## src/rtl/tag_fifo_pkg.sv

```systemverilog
// tag_fifo_pkg: rename-tag widths and types shared by dispatch, RS, CDB and the free list
package tag_fifo_pkg;
    localparam int DEF_W_TAG = 6;
    localparam int DEF_N_TAG = 2**DEF_W_TAG;
    localparam int DEF_W_CNT = DEF_W_TAG + 1;
    typedef logic [DEF_W_TAG-1:0] tag_t;
    typedef logic [DEF_W_CNT-1:0] tag_cnt_t;
endpackage

```

## src/rtl/tag_free_map.sv

```systemverilog
// tag_free_map: one bit per rename tag, set while the tag sits in the free list
module tag_free_map
    import tag_fifo_pkg::*;
#(
    parameter int W_TAG = DEF_W_TAG
) (
    input  logic             clk,
    input  logic             reset,
    input  logic             init,
    input  logic             set_en,
    input  logic [W_TAG-1:0] set_tag,
    input  logic             clr_en,
    input  logic [W_TAG-1:0] clr_tag,
    input  logic [W_TAG-1:0] lookup_tag,
    output logic             is_free,
    output logic [W_TAG:0]   popcount
);
    localparam int N_TAG = 2**W_TAG;

    logic [N_TAG-1:0] map;

    assign is_free = map[lookup_tag];

    // every tag starts free; a popped tag is cleared, a reclaimed tag is set
    always_ff @(posedge clk or posedge reset) begin
        if (reset) begin
            map <= '1;
        end else if (init) begin
            map <= '1;
        end else begin
            if (clr_en) map[clr_tag] <= 1'b0;
            if (set_en) map[set_tag] <= 1'b1;
        end
    end

    // number of free tags, must always equal the FIFO occupancy
    always_comb begin
        popcount = '0;
        for (int i = 0; i < N_TAG; i++) popcount = popcount + {{W_TAG{1'b0}}, map[i]};
    end
endmodule

```

## src/rtl/tag_fifo.sv

```systemverilog
// tag_fifo: circular free list of rename tags, popped by dispatch and refilled from the CDB
module tag_fifo
    import tag_fifo_pkg::*;
#(
    parameter int W_TAG     = DEF_W_TAG,
    parameter bit SIM_CHECK = 1'b0
) (
    input  logic             clk,
    input  logic             reset,
    input  logic             flush,
    input  logic             dispatch_tag_req,
    output logic [W_TAG-1:0] dispatch_tag,
    output logic             dispatch_tag_valid,
    input  logic [W_TAG-1:0] cdb_tag,
    input  logic             cdb_valid,
    output logic [W_TAG:0]   tag_count,
    output logic             err_overflow,
    output logic             err_double_free
);
    localparam int N_TAG = 2**W_TAG;
    localparam logic [W_TAG:0] FULL = (W_TAG+1)'(N_TAG);

    logic [W_TAG-1:0] mem [N_TAG];
    logic [W_TAG-1:0] rd_ptr, wr_ptr;
    logic [W_TAG:0]   count, free_cnt;
    logic             full, pop, push, cdb_free, ovf_set, dbl_set;

    // a pop in the same cycle frees a slot, so a push is legal even at full
    assign full               = count == FULL;
    assign pop                = dispatch_tag_req && count != '0;
    assign push               = cdb_valid && (!full || pop) && !cdb_free;
    assign ovf_set            = cdb_valid && full && !pop;
    assign dbl_set            = cdb_valid && cdb_free;
    assign dispatch_tag       = mem[rd_ptr];
    assign dispatch_tag_valid = count != '0;
    assign tag_count          = count;

    tag_free_map #(.W_TAG(W_TAG)) u_map (
        .clk        (clk),
        .reset      (reset),
        .init       (flush),
        .set_en     (push),
        .set_tag    (cdb_tag),
        .clr_en     (pop),
        .clr_tag    (dispatch_tag),
        .lookup_tag (cdb_tag),
        .is_free    (cdb_free),
        .popcount   (free_cnt)
    );

    // tag storage: identity contents on init, reclaimed tags written at the tail
    always_ff @(posedge clk or posedge reset) begin
        if (reset) begin
            for (int i = 0; i < N_TAG; i++) mem[i] <= W_TAG'(i);
        end else if (flush) begin
            for (int i = 0; i < N_TAG; i++) mem[i] <= W_TAG'(i);
        end else if (push) begin
            mem[wr_ptr] <= cdb_tag;
        end
    end

    // pointers, occupancy and sticky protocol-error flags
    always_ff @(posedge clk or posedge reset) begin
        if (reset) begin
            rd_ptr          <= '0;
            wr_ptr          <= '0;
            count           <= FULL;
            err_overflow    <= 1'b0;
            err_double_free <= 1'b0;
        end else if (flush) begin
            rd_ptr          <= '0;
            wr_ptr          <= '0;
            count           <= FULL;
            err_overflow    <= 1'b0;
            err_double_free <= 1'b0;
        end else begin
            if (pop) rd_ptr <= rd_ptr + W_TAG'(1);
            if (push) wr_ptr <= wr_ptr + W_TAG'(1);
            if (push && !pop) count <= count + (W_TAG+1)'(1);
            else if (pop && !push) count <= count - (W_TAG+1)'(1);
            if (ovf_set) err_overflow <= 1'b1;
            if (dbl_set) err_double_free <= 1'b1;
        end
    end

`ifndef SYNTHESIS
    // simulation-only checker: flag-set events when SIM_CHECK is on, occupancy vs bitmap always
    always @(posedge clk) begin
        if (!reset && !flush && SIM_CHECK) begin
            if (ovf_set && !err_overflow) $display("FATAL tag_fifo: push of tag %0d while full", cdb_tag);
            if (dbl_set && !err_double_free) $display("FATAL tag_fifo: tag %0d returned while already free", cdb_tag);
        end
        if (!reset && count != free_cnt) $display("FATAL tag_fifo: count %0d disagrees with free_map popcount %0d", count, free_cnt);
    end
`endif
endmodule

```

## config.mk

```make
export PLATFORM = ihp-sg13g2
export DESIGN_NAME = tag_fifo
export DESIGN_NICKNAME = d
export VERILOG_FILES = /design/src/rtl/tag_fifo_pkg.sv /design/src/rtl/tag_free_map.sv /design/src/rtl/tag_fifo.sv
export SDC_FILE = /design/constraint.sdc
export NUM_CORES = 1
export LEC_CHECK = 0
export BUFFER_PORTS_ARGS = -buffer_cell sg13g2_buf_2
export CELL_PAD_IN_SITES_DETAIL_PLACEMENT = 0
export CELL_PAD_IN_SITES_GLOBAL_PLACEMENT = 1
export CORE_MARGIN = 35
export CORE_UTILIZATION = 48
export CTS_CLUSTER_SIZE = 4
export DETAILED_ROUTE_END_ITERATION = 12
export GPL_TIMING_DRIVEN = 0
export PLACE_DENSITY = 0.86
export REMOVE_ABC_BUFFERS = 1
export SKIP_CTS_REPAIR_TIMING = 1
export SYNTH_ARGS = -nofsm -noshare
export SYNTH_HDL_FRONTEND = slang
export SYNTH_HIERARCHICAL = 1
export SYNTH_SLANG_ARGS = --single-unit
export TNS_END_PERCENT = 1
```

## constraint.sdc

```tcl
create_clock -name clk -period 19.3 [get_ports clk]
set_clock_uncertainty 0.1 [all_clocks]
set_input_delay 2.895 -clock clk [delete_from_list [all_inputs] [get_ports clk]]
set_output_delay 2.895 -clock clk [all_outputs]
set_load 0.02 [all_outputs]
```

---- Word-level counts from Yosys, hierarchy flattened ----
Cells that the tools add are included.
storage, ports and cells
  flip-flop bits (word level) ............. 469
operators by class
  eq/ne operators ......................... 1
  order comparisons ....................... 7
  $add $sub $neg .......................... 4
  bitwise operators ....................... 5
  muxes and demuxes ....................... 29
  reduce and logical (&&, ||, !) cells .... 22
operators with widths
  operator               count
  $mux W384              2
  $bwmux W384            1
  $mux W64               4
  $and A64 B64 Y64       1
  $not A64 Y64           1
  $or A64 B64 Y64        1
  $mux W6                7
  $bmux W6 S6            1
  $demux W6 S6           1
  $mux W7                3
  $ge A7 B7 Y1 const B   2
  $lt A6 B7 Y1 const B   2
  $not A6 Y7             2
  $add A6 B1 Y6 const B  2
  $demux W1 S6           2
  $ge A6 B1 Y1 const B   2
  $logic_and A1 B1 Y1    11
  $reduce_bool A2 Y1     4
  $add A7 B1 Y7 const B  1
  $eq A7 B7 Y1 const B   1
  $lt A7 B1 Y1 const B   1
  $mux W1                7
  $reduce_bool A7 Y1     1
  $sub A7 B1 Y7 const B  1
  other kinds (4)        7

---- Depth between registers and ports, before layout ----
  depth after elaboration ................. 15
  depth in mapped cells ................... 18

---- Modules after synthesis ----
The synthesis kept the hierarchy.
modules (own cells, without submodules)
  module        cells each  area each (um^2)  times used
  tag_fifo      2,189       40,575.0          1
  tag_free_map  889         11,994.5          1

---- Least setup slack after synthesis ----
No wires, ideal clock.
  kind .................................... input -> register
  start point ............................. input cdb_tag[0]
  end point ............................... register u_map.map[33]
  required time ........................... 19.082 ns
  arrival ................................. 5.026 ns
  buffers on the path ..................... 4
  stages on the path ...................... 14
  slack ................................... 14.056 ns
  cells stage by stage .................... buf_1 > buf_1 > mux4_1 > mux4_1 > mux2_1 > o21ai_1 > nor2b_1 > buf_4 > and2_1 > buf_4 > nand2_1 > nor3_1 > a21oi_1 > nor2b_1
RTL lines
  item                            line                source
  start: declaration              tag_fifo.sv:14      input logic [W_TAG-1:0] cdb_tag,
  $bmux W1 S6                     tag_free_map.sv:22  assign is_free = map[lookup_tag];
  $mux W1 (not written as such)   tag_free_map.sv:22
  via cdb_free                    tag_fifo.sv:26      logic full, pop, push, cdb_free, ovf_set, dbl_set;
  $logic_not A1 Y1                tag_fifo.sv:31      assign push = cdb_valid && (!full || pop) && !cdb_free;
  $logic_and A1 B1 Y1             tag_fifo.sv:31
  via push                        tag_fifo.sv:26
  $mux W64                        tag_free_map.sv:32  if (set_en) map[set_tag] <= 1'b1;
  $mux W64                        tag_free_map.sv:28  end else if (init) begin
  end signal: assignment          tag_free_map.sv:27  map <= '1;
  end signal: assignment          tag_free_map.sv:29  map <= '1;
  end signal: indexed assignment  tag_free_map.sv:32
  end: declaration                tag_free_map.sv:20  logic [N_TAG-1:0] map;
The timed path passes the listed nets, and every way through them passes these cells. The select of a mux whose other input is x is not followed.
A chain may end at the register's enable or synchronous reset.

---- Worst setup path after layout ----
  start point ............................. register rd_ptr[1]
  end point ............................... output dispatch_tag[0]
between the ends
  longest elaborated chain between the ends .. 4
RTL lines
  item                                        line            source
  start: declaration                          tag_fifo.sv:24  logic [W_TAG-1:0] rd_ptr, wr_ptr;
  start signal: assignment                    tag_fifo.sv:77  if (pop) rd_ptr <= rd_ptr + W_TAG'(1);
  $not A6 Y7 (not written as such)            tag_fifo.sv:34  assign dispatch_tag = mem[rd_ptr];
  $bmux W6 S6                                 tag_fifo.sv:34
  $mux W6 (not written as such) (2 in a row)  tag_fifo.sv:34
  end: declaration                            tag_fifo.sv:12  output logic [W_TAG-1:0] dispatch_tag,
Every way passes these cells. The select of a mux whose other input is x is not followed.

==> metrics.txt <==
outcome=finished, violations left; failing checks=fanout limit; GRT Overall Usage=9.484%; crit path max-delay cell type=nor4_1; CTS Buf Count=167; TritonCTS clock tree=built; Metal2 WL=54.74 mm; CP Capture Type=primary output; clk sinks=469; initial antenna violation count=0; reg2reg path depth=15; Mapped Area=47190 µm²; WL/cell=38.75 µm; Reg clk slew, reported paths=0.02 ns; Slew headroom=65.73%; final setup fails=0; ANT nets after route=0; CP cell instances=buf_1 > buf_1 > buf_1 > inv_1 > buf_1 > buf_1 > buf_1 > mux4_1 > mux4_1 > nor2_1 > nor4_1 > buf_2; num rows=82; vias=20.99k; Nets=2853; Clock Path Buffers=4; Final Hold Vio Count=0; critical path type=reg -> out; worst min path class=reg -> reg; Max stage delay on crit path=0.67 ns; Max FO, Critical Path=8; footprint of the multi-input gates=19980 µm²; Starting Density=48.57%; Max VDD drop=1.022 mV; Setup crit start kind=register; power density cells=61.22 nW/µm²; clock root cell=buf_16; worst slew pin tran=0.8593 ns; reg-to-reg endpoint=u_map/map[37]; H-tree Lvls=5; Setup TNS Final=0 ns; Final Cycle Share=36.64%; Min-Delay Endpoint=u_map/map[31]; CP arrival=4.08 ns; largest delay contributor family on the critical path=buffers and inverters; # DRC=0; Worst R2R Start=rd_ptr[1]; filler cell count=4826; number of buffers and inverters on the critical path=8; share of layout cells above drive strength 1=10.45%; static leakage=3110 nW; Syn-to-layout area delta=15.45%; worst skew pair latency=0.39 ns; sequential cell area=22980 µm²; drt total wl=110.5 mm; YS warnings=4; Pre-antenna DRT Iters=5; Max Cap Viol=0; WHS Path Cells=2; R2R setup slack=14.46 ns; Final WS setup=12.23 ns; max-fanout violation count=1; Detailed Route Iter0 Violations=1666; Metal3 wire length=48.37 mm; die height=383.5 µm; Die Wd=383.5 µm; pin count of the biggest net entering global routing=17; Post-Synthesis Cells=2579; GPL Wtd Cong=0.4663; WL Metal4=6.837 mm; min Tclk post-route=7.071 ns; post-placement setup slack=12.23 ns; GRT overflow=0; CP Data Required Time=16.31 ns; Min Hold Slack=0.1806 ns; Syn Area/Cell=18.30 µm²; Worst Hold Launch=u_map/map[31]; Via density=7.360; Max Fclk=0.1414 GHz; # IOs=27; number of port buffers=26; RSZ-0062 raised after global routing=no; DIE AREA=147100 µm²; tap cells=0; first-pass GRT wire length=164.6 mm; most used cell, CP=buf_1; fin. max-slew vios=0; number of global-route vias before repair=20.91k; Core Area=97150 µm²; # diodes=0; post-DP HPWL=80.33 mm
## through the flow
step	cells	total power [mW]	area [µm²]	util, %
floorplan	2261	1.524	43400	-
global placement	2287	1.618	43630	44.91
detailed placement	2673	1.555	46430	47.79
CTS	2852	3.324	54470	56.07
global route	2852	3.385	54470	56.07
finish	2852	3.335	54470	56.07
## layout make-up
cell class,instances,area share (%)
multi-input cells,1711,36.68
clock inverters,2,0.02332
repair buffers,412,5.576
flip-flops and latches,469,42.18
inverters,81,0.8094
clock buffers,177,14.74
## worst reg2reg max path: cells and delay by family (launching register included)
family	cells	stage delay (ns)
AO/OA/AOI/OAI	1	0.21
multiplexers	2	0.54
flip-flops	1	0.16
AND/OR/NAND/NOR	4	1.50
buffers and inverters	8	2.21
## where the power goes
group / internal, mW / switching, mW
sequential: 1.33 / 0.00429
clock: 1.33 / 0.452
combinational: 0.0987 / 0.120
## routing by layer
metal / GRT usage, % / vias up / share of wire, %
Metal4: 0.5243 / 44 / 6.2
Metal3: 14.84 / 910 / 44
Metal1: - / 9784 / -
Metal2: 23.28 / 10250 / 50
Metal5: 0.1101 / - / 0.52
## worst max-delay path by stage
stage / startpoint / end / slack (ns) / depth (start not counted)
after global routing: rd_ptr[1] / dispatch_tag[0] / 12.02 / 12
after global placement: reset / mem[316] / 6.75 / 2
after floorplan: reset / err_double_free / 9.29 / 1
after CTS: rd_ptr[1] / dispatch_tag[0] / 12.20 / 12
final: rd_ptr[1] / dispatch_tag[0] / 12.23 / 12
after detailed placement: cdb_tag[2] / u_map/map[9] / 12.23 / 19
## registers in the layout, indices dropped and copies added, names as in the netlist
signal,count
rd_ptr,6
wr_ptr,6
tag_count,7
mem,384
err_double_free,1
err_overflow,1
u_map/map,64
## cells in the final DEF (no fill, tap or decap), drive strengths merged, types with 25 or more instances in the layout
| cell | n |
|---|---|
| a21oi | 349 |
| a221oi | 25 |
| buf | 589 |
| dfrbpq | 469 |
| inv | 83 |
| mux2 | 160 |
| mux4 | 110 |
| nand2 | 175 |
| nand2b | 47 |
| nand4 | 65 |
| nor2 | 404 |
| nor2b | 209 |
| o21ai | 45 |
Note: power is estimated with default switching activity, not from simulation.
